===== src/rtl/b4sreg_pkg.sv =====
// Shared defaults and the word type for the b4sreg word-wide shift register.
package b4sreg_pkg;

   localparam int B4SREG_WIDTH = 4;
   localparam int B4SREG_DEPTH = 4;

   typedef logic [B4SREG_WIDTH-1:0] word_t;

endpackage : b4sreg_pkg


===== src/rtl/b4sreg_stage.sv =====
// One WIDTH-bit pipeline stage: sync active-high reset, load on enable, hold otherwise.
// Latency one enabled edge; no backpressure, the enable alone gates movement.
module b4sreg_stage
   import b4sreg_pkg::*;
#(
   parameter int WIDTH = B4SREG_WIDTH
) (
   input  logic             clk,
   input  logic             rst,
   input  logic             en_i,
   input  logic [WIDTH-1:0] d_i,
   output logic [WIDTH-1:0] q_o
);

   logic [WIDTH-1:0] q_q;
   logic [WIDTH-1:0] q_d;

   always_comb begin
      q_d = q_q;
      if (en_i) begin
         q_d = d_i;
      end
   end

   // Reset wins over enable so a flush always empties the stage.
   always_ff @(posedge clk) begin
      if (rst) begin
         q_q <= '0;
      end else begin
         q_q <= q_d;
      end
   end

   assign q_o = q_q;

endmodule : b4sreg_stage


===== src/rtl/b4sreg.sv =====
// Word-wide serial shift register of DEPTH stages; Q_out is the last stage, DEPTH enabled edges after D.
// No backpressure: en=0 freezes every stage, rst flushes all in-flight words.
module b4sreg
   import b4sreg_pkg::*;
#(
   parameter int WIDTH = B4SREG_WIDTH,
   parameter int DEPTH = B4SREG_DEPTH
) (
   input  logic [WIDTH-1:0] D,
   input  logic             clk,
   input  logic             rst,
   input  logic             en,
   output logic [WIDTH-1:0] Q_out
);

   logic [WIDTH-1:0] stage_dat [DEPTH];

   for (genvar i = 0; i < DEPTH; i++) begin : g_stage
      logic [WIDTH-1:0] stage_in;

      if (i == 0) begin : g_head
         assign stage_in = D;
      end else begin : g_link
         assign stage_in = stage_dat[i-1];
      end

      b4sreg_stage #(
         .WIDTH (WIDTH)
      ) u_stage (
         .clk  (clk),
         .rst  (rst),
         .en_i (en),
         .d_i  (stage_in),
         .q_o  (stage_dat[i])
      );
   end

   // Output is taken straight from the last register, so D/en never reach Q_out combinationally.
   assign Q_out = stage_dat[DEPTH-1];

endmodule : b4sreg


===== config.mk =====
export PLATFORM = asap7
export DESIGN_NAME = b4sreg
export DESIGN_NICKNAME = d
export VERILOG_FILES = /design/src/rtl/b4sreg_pkg.sv /design/src/rtl/b4sreg_stage.sv /design/src/rtl/b4sreg.sv
export SDC_FILE = /design/constraint.sdc
export NUM_CORES = 1
export LEC_CHECK = 0
export BUFFER_PORTS_ARGS = -buffer_cell BUFx2_ASAP7_75t_R
export CAP_MARGIN = 40
export CORE_AREA = 1 1 5.1 5.3
export CORNER = BC
export DETAILED_ROUTE_END_ITERATION = 10
export DIE_AREA = 0 0 6.1 6.3
export PLACE_DENSITY = 0.85
export SETUP_SLACK_MARGIN = 5.0
export SYNTH_ARGS = -nofsm -noshare
export SYNTH_HDL_FRONTEND = slang
export SYNTH_SLANG_ARGS = --single-unit

===== constraint.sdc =====
# times in ps, capacitances in fF
create_clock -name clk -period 230 [get_ports clk]
set_input_delay 23 -clock clk [delete_from_list [all_inputs] [get_ports clk]]
set_output_delay 23 -clock clk [all_outputs]
set_load 10 [all_outputs]

==> flow_summary.ini, run 1 <==
[status]
status = finished, final reports clean

[synth]
synth_comb_area_leader = compound AO/OA/AOI/OAI gates
synthXorXnorAreaFrac_pct = 0
syn_area_um2 = 9.24
synthSimpleGateAreaFrac_pct = 18.9
synth_compound_area_share_pct = 19.6
syn_nets = 76
yosys.cell_types.count = 10
ys_warn_count = 1
synth.largest_area_cell = DFFHQNx1
synth_top_area_share_pct = 50.5
synth_fa_ha_area_share_pct = 0
ys_seq_area_share_pct = 50.5
synth_area_leaders = DFFHQNx1 50%, OA211x2 15%, NAND2x1 11%
syn_inst = 69
ys_ff_latch = 16
syn_avg_cell_area_um2 = 0.134

[timing]
finalHoldViolations = 0
fin_setup_tns_ps = 0
fin_crit_sh_pct = 55.9
drv_slew = 0
worst_pin_slew_ps = 95.4
slew_headroom_pct = 70.2
hold-worst-slack_ps = 15.4
fin_crit_ps = 129
skew_ps = 1.20
rsz0062_at_grt = no
setup_violations = 0
setup_slack_ps = 101
fmax_mhz = 7780

[critical_path]
start_kind = register
critPathRequiredTime_ps = 207
crit_fanout = 2
crit_path_end = Q_out[1]
r2r_slack_ps = 148
reg2regPathDepth = 2
worstPathArrival_ps = 106
crit_start = g_stage[3].u_stage.q_o[1]
rr_endpoint = g_stage[1].u_stage.q_o[0]
r2r_start = g_stage[0].u_stage.q_o[0]
crit_type = register to output port
end_kind = output port

[global_route]
grt_pass1_wl_um = 182
overflow = 0
grtUsageTotal_pct = 3.76
grt_pass1_vias = 493
grtUsagem2_pct = 7.88
globalRoutem3Util_pct = 6.27
grt_max_degree = 33
top_usage_layer = M2
grt_util_m4_pct = 2.75

[pwr]
p_leak_uw = 0.00610
powerDensity_nw_per_um2 = 19300
worst_ir_drop_vdd_mv = 4.36

[place]
port_buffers = 10
dp_hpwl_um = 72.6
dp_slack_ps = 104
place_congestion = 0.465

[clock_tree]
h-tree-depth = 1
root_buffer = BUFx2
cts_hold_buf = 0
ctsLongestPathBuffers = 2
postCtsSetupBuffers = 0
cts.repair.resized = 0
cts_num_sinks = 16
cts_tree = built
insertion_delay_ps = 31
cts-buffers-inserted = 3
clkTransAtPathRegs_ps = 21

[detailed_routing]
wl_m4_um = 13
first_pass_iters = 2
drt_iter0_markers = 36
vias_per_cell = 5.08
wl_m3_um = 49
drc = 0
vias = 554
postRouteAntennaNets = 0
totalWireLength_um = 108
drt-m2-wl_um = 42
post_drt_wl_per_cell_um = 0.991

[finish]
final_util_pct = 65.5
layout.nets = 87
antenna_cells = 0
layout_commonest_cell = DFFHQNx1
final_cell_mix = 16 x DFFHQNx1, 13 x BUFx2, 12 x INVx1, 12 x NAND2x1, 12 x OA211x2
drive_gt1_share_pct = 44.3
largest_reg_flops = 16
area_growth_pct = 16.2

[hold_path]
worstHoldPathType = input port to register

[die]
core_um2 = 16.4
fp.dieW_um = 6.10
fp.dieArea_um2 = 38.4
die-height_um = 6.30
row_count = 15
initial_core_util_pct = 56.4
io_pins = 11

[run]
max_cap_viol_count = 0
[kinds of logic (layout without fill, tap and decap cells)]
| group | count (synthesis) | in the layout |
|---|---|---|
| AO/OA/AOI/OAI | 16 | 16 |
| AND/OR/NAND/NOR | 20 | 20 |
| buffers and inverters | 17 | 27 |
| flip-flops | 16 | 16 |
[cells in the mapped netlist, drive strengths merged]
master / number
AND2: 4
BUF: 4
DFFHQN: 16
INV: 13
NAND2: 12
NOR2: 4
OA21: 4
OA211: 12
[critical path, cell delays in order (launching register included)]
cell and delay [ps]:
DFFHQNx1 37, INVx1 10, BUFx2 27
[power breakdown]
group / leakage [uW] / switching, uW / internal, uW
Sequential: 0.00259 / 4.05 / 111
Combinational: 0.00330 / 16.7 / 13.8
Clock: 0.000217 / 33.3 / 28.1
[routing by layer]
layer,share of wire [%],vias to the layer above
M3,45,26
M2,39,284
M1,-,237
M5,1.9,0
M7,0,-
M6,0,0
M4,12,7
[layout make-up]
cell class	instances	area (um2)
Fill cell	94	5.66
Sequential cell	16	4.67
Multi-Input combinational cell	36	3.56
Tap cell	30	0.875
Timing Repair Buffer	10	0.729
Inverter	13	0.583
Clock buffer	4	0.335
[metrics by stage]
step                area [um2]  std cells  power (uW)
finish                    10.7        109         207
global route              10.7        109         213
CTS                       10.7        109         208
detailed placement        10.4        105         150
global placement          10.4        105         149
floorplan                 9.24         69         146
[how the worst min path moves through the flow]
stage | start | endpoint | slack, ps | cells past startpoint
after CTS | D[3] | g_stage[0].u_stage.q_o[3] | 16 | 3
after global routing | D[0] | g_stage[0].u_stage.q_o[0] | 15 | 3
after detailed placement | g_stage[0].u_stage.q_o[2] | g_stage[0].u_stage.q_o[2] | 50 | 2
after floorplan | D[0] | g_stage[0].u_stage.q_o[0] | 40 | 2
final | D[3] | g_stage[0].u_stage.q_o[3] | 15 | 3
after global placement | g_stage[0].u_stage.q_o[2] | g_stage[0].u_stage.q_o[2] | 49 | 2
Note: power is estimated with default switching activity, not from simulation.
==> run 2, diff against run 1 <==
--- a/config.mk
+++ b/config.mk
@@ -7,11 +7,11 @@
 export LEC_CHECK = 0
 export BUFFER_PORTS_ARGS = -buffer_cell BUFx2_ASAP7_75t_R
 export CAP_MARGIN = 40
-export CORE_AREA = 1 1 5.1 5.3
+export CORE_MARGIN = 1
+export CORE_UTILIZATION = 48
 export CORNER = BC
 export DETAILED_ROUTE_END_ITERATION = 10
-export DIE_AREA = 0 0 6.1 6.3
-export PLACE_DENSITY = 0.85
+export PLACE_DENSITY = 0.78
 export SETUP_SLACK_MARGIN = 5.0
 export SYNTH_ARGS = -nofsm -noshare
 export SYNTH_HDL_FRONTEND = slang
==> constraint.sdc (replaced) <==
# times in ps, capacitances in fF
create_clock -name clk -period 105 [get_ports clk]
set_input_delay 10.5 -clock clk [delete_from_list [all_inputs] [get_ports clk]]
set_output_delay 10.5 -clock clk [all_outputs]
set_load 10 [all_outputs]
==> flow_summary.ini, run 2 (synthesis gave the netlist of run 1 again) <==
[finish]
multi_input_area_um2 = 3.56
drive_gt1_share_pct = 51.2
final_cell_mix = 16 x DFFHQNx1, 12 x NAND2x1, 12 x OA211x2
area_growth_pct = 23.8
num-fill-cells = 102
layout_commonest_cell = DFFHQNx1
largest_reg_flops = 16
antenna_cells = 0
layout.nets = 91
seqCellArea_um2 = 4.67
fin_area_um2 = 11.4

[pwr]
intPower_uw = 323
worst_ir_drop_vdd_mv = 10.5
p_seq_share_pct = 57.6
netSwitchingFraction_pct = 26.5
powerDensity_nw_per_um2 = 38400
power_frac_comb_pct = 18.0
clock_power_share_pct = 24.4
total_power_uw = 440
p_leak_uw = 0.00689
p_sw_uw = 116

[global_route]
grt_pass1_vias = 470
grt_pass1_wl_um = 190
overflow = 0
grtUsageTotal_pct = 3.70
grt_max_degree = 17

[timing]
drv_slew = 0
finalHoldViolations = 0
setup_violations = 4
setup_slack_ps = -3.07
worst_pin_slew_ps = 33.1
fmax_mhz = 9250
fin_crit_sh_pct = 103
skew_ps = 2.03
hold-worst-slack_ps = 3.71
fin_crit_ps = 108
rsz0062_at_grt = yes
slew_headroom_pct = 89.6
fin_setup_tns_ps = -9.98

[place]
dp_slack_ps = 15.3
port_buffers = 10
place_congestion = 0.488
dp_hpwl_um = 73
dpl_cell_area_um2 = 10.8

[detailed_routing]
first_pass_iters = 4
drc = 0
wl_m4_um = 16
postRouteAntennaNets = 0
totalWireLength_um = 109
wl_m3_um = 40
vias_per_cell = 5.01
vias = 561
drt-m2-wl_um = 49
drt_iter0_markers = 17
post_drt_wl_per_cell_um = 0.973

[critical_path]
crit_type = register to output port
crit_start = g_stage[3].u_stage.q_o[2]
start_kind = register
crit_fanout = 2
r2r_start = g_stage[3].u_stage.q_o[1]
critPathRequiredTime_ps = 95
worstPathArrival_ps = 98
end_kind = output port

[die]
io_pins = 11
fp.dieArea_um2 = 40.8
initial_core_util_pct = 52.8
die-height_um = 6.39
row_count = 15
fp.dieW_um = 6.39
core_um2 = 17.5

[clock_tree]
insertion_delay_ps = 31
cts_num_sinks = 16
ctsLongestPathBuffers = 2
h-tree-depth = 1
root_buffer = BUFx2
cts_hold_buf = 0
clkTransAtPathRegs_ps = 20
cts_tree = built
cts-buffers-inserted = 3

[hold_path]
worstHoldPathType = input port to register
hold_path_startpoint = D[2]

[status]
violations = setup timing
status = finished, violations left

[run]
max_cap_viol_count = 0
[run 2: cell type report]
cell class	count	area share, %
tap	30	7.64
timing repair buffer	14	13.0
inverter	13	5.61
clock buffer	3	1.91
sequential	16	40.8
multi-input combinational	36	31.1
[run 2: timing repair]
action | 4_1_cts | 5_1_grt
gates resized for setup | 12 | 0
endpoints found under the setup margin | 4 | 4
hold endpoints to repair | 0 | 0
setup buffers | 2 | 0
[run 2: stage by stage]
step	utilization, %	instances
floorplan	-	69
global placement	61.5	107
detailed placement	61.5	107
CTS	65.4	112
global route	65.4	112
finish	65.4	112
[run 2: critical path: stages (launching register included)]
cell and delay, ps:
DFFHQNx1 41, INVx2 8, BUFx6f 16
[run 2: power groups by stage]
| stage | clock (uW) | combinational [uW] | sequential (uW) |
|---|---|---|---|
| detailed placement | 0 | 70.5 | 262 |
| CTS | 109 | 79.7 | 254 |
| floorplan | 0 | 59.4 | 261 |
| global placement | 0 | 69.9 | 262 |
| global route | 114 | 82.4 | 254 |
| finish | 107 | 79.2 | 254 |
[run 2: metal layers]
layer	part of all wire (%)	up-vias	global-route usage (%)
M3	37	37	4.89
M1	-	244	-
M7	0	-	0
M2	45	274	9.10
M4	15	6	2.55
M6	0	0	0
M5	2.8	0	2.19
[run 2: worst paths after layout]
check | to | slack [ps] | depth (start not counted)
setup reg to reg | g_stage[3].u_stage.q_o[1] | 21 | 3
hold reg to reg | g_stage[0].u_stage.q_o[1] | 50 | 2
hold / removal | g_stage[0].u_stage.q_o[2] | 4 | 3
setup / recovery | Q_out[2] | -3 | 2
==> run 3, diff against run 2 <==
--- a/config.mk
+++ b/config.mk
@@ -5,13 +5,14 @@
 export SDC_FILE = /design/constraint.sdc
 export NUM_CORES = 1
 export LEC_CHECK = 0
+export ABC_AREA = 1
 export BUFFER_PORTS_ARGS = -buffer_cell BUFx2_ASAP7_75t_R
 export CAP_MARGIN = 40
 export CORE_MARGIN = 1
-export CORE_UTILIZATION = 48
+export CORE_UTILIZATION = 50
 export CORNER = BC
 export DETAILED_ROUTE_END_ITERATION = 10
-export PLACE_DENSITY = 0.78
+export PLACE_DENSITY = 0.8
 export SETUP_SLACK_MARGIN = 5.0
 export SYNTH_ARGS = -nofsm -noshare
 export SYNTH_HDL_FRONTEND = slang
==> flow_summary.ini, run 3 <==
[status]
status = finished, violations left
violations = setup timing

[critical_path]
critPathBufInv = 2
r2r_start = g_stage[3].u_stage.q_o[2]
end_kind = output port
start_kind = register
r2r_slack_ps = 21
crit_start = g_stage[3].u_stage.q_o[3]
crit_type = register to output port
crit_fanout = 2
critical_path.top_delay_family = flip-flops
cpPeakStageDelay_ps = 41
cp_num_cells = 2
path_cells = INVx2 -> BUFx6f
worstPathArrival_ps = 99
rr_endpoint = g_stage[3].u_stage.q_o[2]
cp_slowest_cell = DFFHQNx1
reg2regPathDepth = 4
critPathRequiredTime_ps = 95

[synth]
yosys.cell_types.count = 10
ys_seq_area_share_pct = 42.6
synthMostInstantiatedCell = NOR2x1
ys_warn_count = 1
synth_area_leaders = DFFHQNx1 43%, OAI21x1 17%, NOR2x1 16%
syn_area_um2 = 11.0
synth_top_area_share_pct = 42.6
ys_ff_latch = 16
syn_inst = 86
synth.largest_area_cell = DFFHQNx1
syn_avg_cell_area_um2 = 0.127
syn_nets = 93
async_reset_ff_share_pct = 0
ys_top_cells_by_count = 20 x NOR2x1, 16 x DFFHQNx1, 16 x OAI21x1, 15 x INVx1, 12 x AND2x2
synth-main-ff-cell = DFFHQNx1

[place]
dp_hpwl_um = 88.2
place_congestion = 0.467
port_buffers = 10
placedCellCount = 129

[hold_path]
worstHoldEndpoint = g_stage[0].u_stage.q_o[2]
hold_depth = 4
hold_path_startpoint = D[2]
worstHoldPathType = input port to register

[die]
core_um2 = 21.3
initial_core_util_pct = 51.4
fp.dieW_um = 6.68
die-height_um = 6.68
fp.dieArea_um2 = 44.6
row_count = 17
io_pins = 11

[global_route]
grt_max_degree = 18
grtUsageTotal_pct = 4.20
overflow = 0
grt_pass1_wl_um = 233
grt_pass1_vias = 636

[timing]
drv_slew = 0
slew_headroom_pct = 85.9
skew_ps = 2.00
finalHoldViolations = 0
setup_slack_ps = -4.10
fin_setup_tns_ps = -15.4
fmax_mhz = 9170
fin_crit_sh_pct = 104
worst_pin_slew_ps = 45.1
setup_violations = 4
rsz0062_at_grt = yes
fin_crit_ps = 109

[finish]
final_util_pct = 63.8
layout.nets = 115
final_cell_mix = 20 x NOR2x1, 16 x OAI21x1, 16 x DFFHQNx1
area_growth_pct = 24.2
fin_cells = 141
largest_reg_flops = 16
num-fill-cells = 126
antenna_cells = 0
drive_gt1_share_pct = 40.2
layout_commonest_cell = NOR2x1

[detailed_routing]
vias = 615
drc = 0
totalWireLength_um = 127
post_drt_wl_per_cell_um = 0.901
postRouteAntennaNets = 0
drt_iter0_markers = 15
vias_per_cell = 4.36
first_pass_iters = 2

[clock_tree]
h-tree-depth = 1
clkTransAtPathRegs_ps = 21
root_buffer = BUFx2
insertion_delay_ps = 32
cts_num_sinks = 16
ctsLongestPathBuffers = 2
cts-buffers-inserted = 3
cts_tree = built

[run]
max_cap_viol_count = 0

[pwr]
p_leak_uw = 0.00784
worst_ir_drop_vdd_mv = 10.0
powerDensity_nw_per_um2 = 36700
==> run 3: changes by cell type in the layout (fill, tap and decap cells not counted), moves of 4 or more <==
cell / before / now
NOR2x1: 4 / 20
OAI21x1: 0 / 16
NAND2x1: 12 / 0
OA211x2: 12 / 0
AND2x2: 4 / 12
BUFx2: 9 / 13
INVx1: 8 / 12
OA21x2: 4 / 0
==> run 3: routing by layer <==
metal  share of wire (%)  track usage, %  wire [um]  up-vias
M4                    10            2.72         13        6
M7                     0               0          0        -
M6                     0               0          0        0
M1                     -               -          -      293
M3                    47            8.56         60       20
M2                    39            7.69         50      296
M5                   2.4            1.59          3        0
==> run 3: worst reg2reg max path, stage delays in order (launching register included) <==
cell and delay (ps):
DFFHQNx1 40, INVx2 9, BUFx3 13, OAI21x1 7, NOR2x1 8
==> run 3: cells by family (layout without fill, tap and decap cells) <==
group | count (synthesis) | in the layout | share of synthesized area [%]
buf+inv | 22 | 43 | 14.8
flops | 16 | 16 | 42.6
simple gates | 32 | 32 | 25.6
compound gates | 16 | 16 | 17.0
==> run 3: per-stage QoR <==
step | area [um2] | power (uW) | setup WS, ps | hold WS, ps
final | 13.6 | 499 | -4.10 | 2.96
after global routing | 13.6 | 511 | -7.89 | 2.55
after CTS | 13.6 | 502 | -4.63 | 2.65
after detailed placement | 12.3 | 357 | 15.9 | 27.7
after global placement | 12.3 | 356 | 16.3 | 27.6
after floorplan | 11.0 | 348 | 15.8 | 14.9
==> run 3: what timing repair did <==
action	CTS	global route
resized for setup	12	0
hold endpoints to repair	4	0
setup buffers	4	0
hold buffers	4	0
endpoints found under the setup margin	4	4
==> run 3: where the power goes <==
part / leakage, uW / switching (uW) / internal (uW) / total [uW]
Combinational: 0.00505 / 61.2 / 50.1 / 111
Clock: 0.000217 / 74.6 / 61.6 / 136
Sequential: 0.00258 / 7.53 / 244 / 252
==> run 3: layout make-up <==
type | count | area, um2 | area share (%)
multi-input combinational | 48 | 4.67 | 34.3
timing repair buffer | 21 | 2.04 | 15.0
sequential | 16 | 4.67 | 34.3
clock buffer | 4 | 0.335 | 2.47
inverter | 18 | 0.904 | 6.65
tap | 34 | 0.991 | 7.29
==> run 3: how the worst max path moves through the flow <==
stage / end
final: Q_out[3]
after global routing: Q_out[2]
after CTS: Q_out[3]
after detailed placement: g_stage[3].u_stage.q_o[3]
after global placement: g_stage[1].u_stage.q_o[3]
after floorplan: g_stage[3].u_stage.q_o[0]
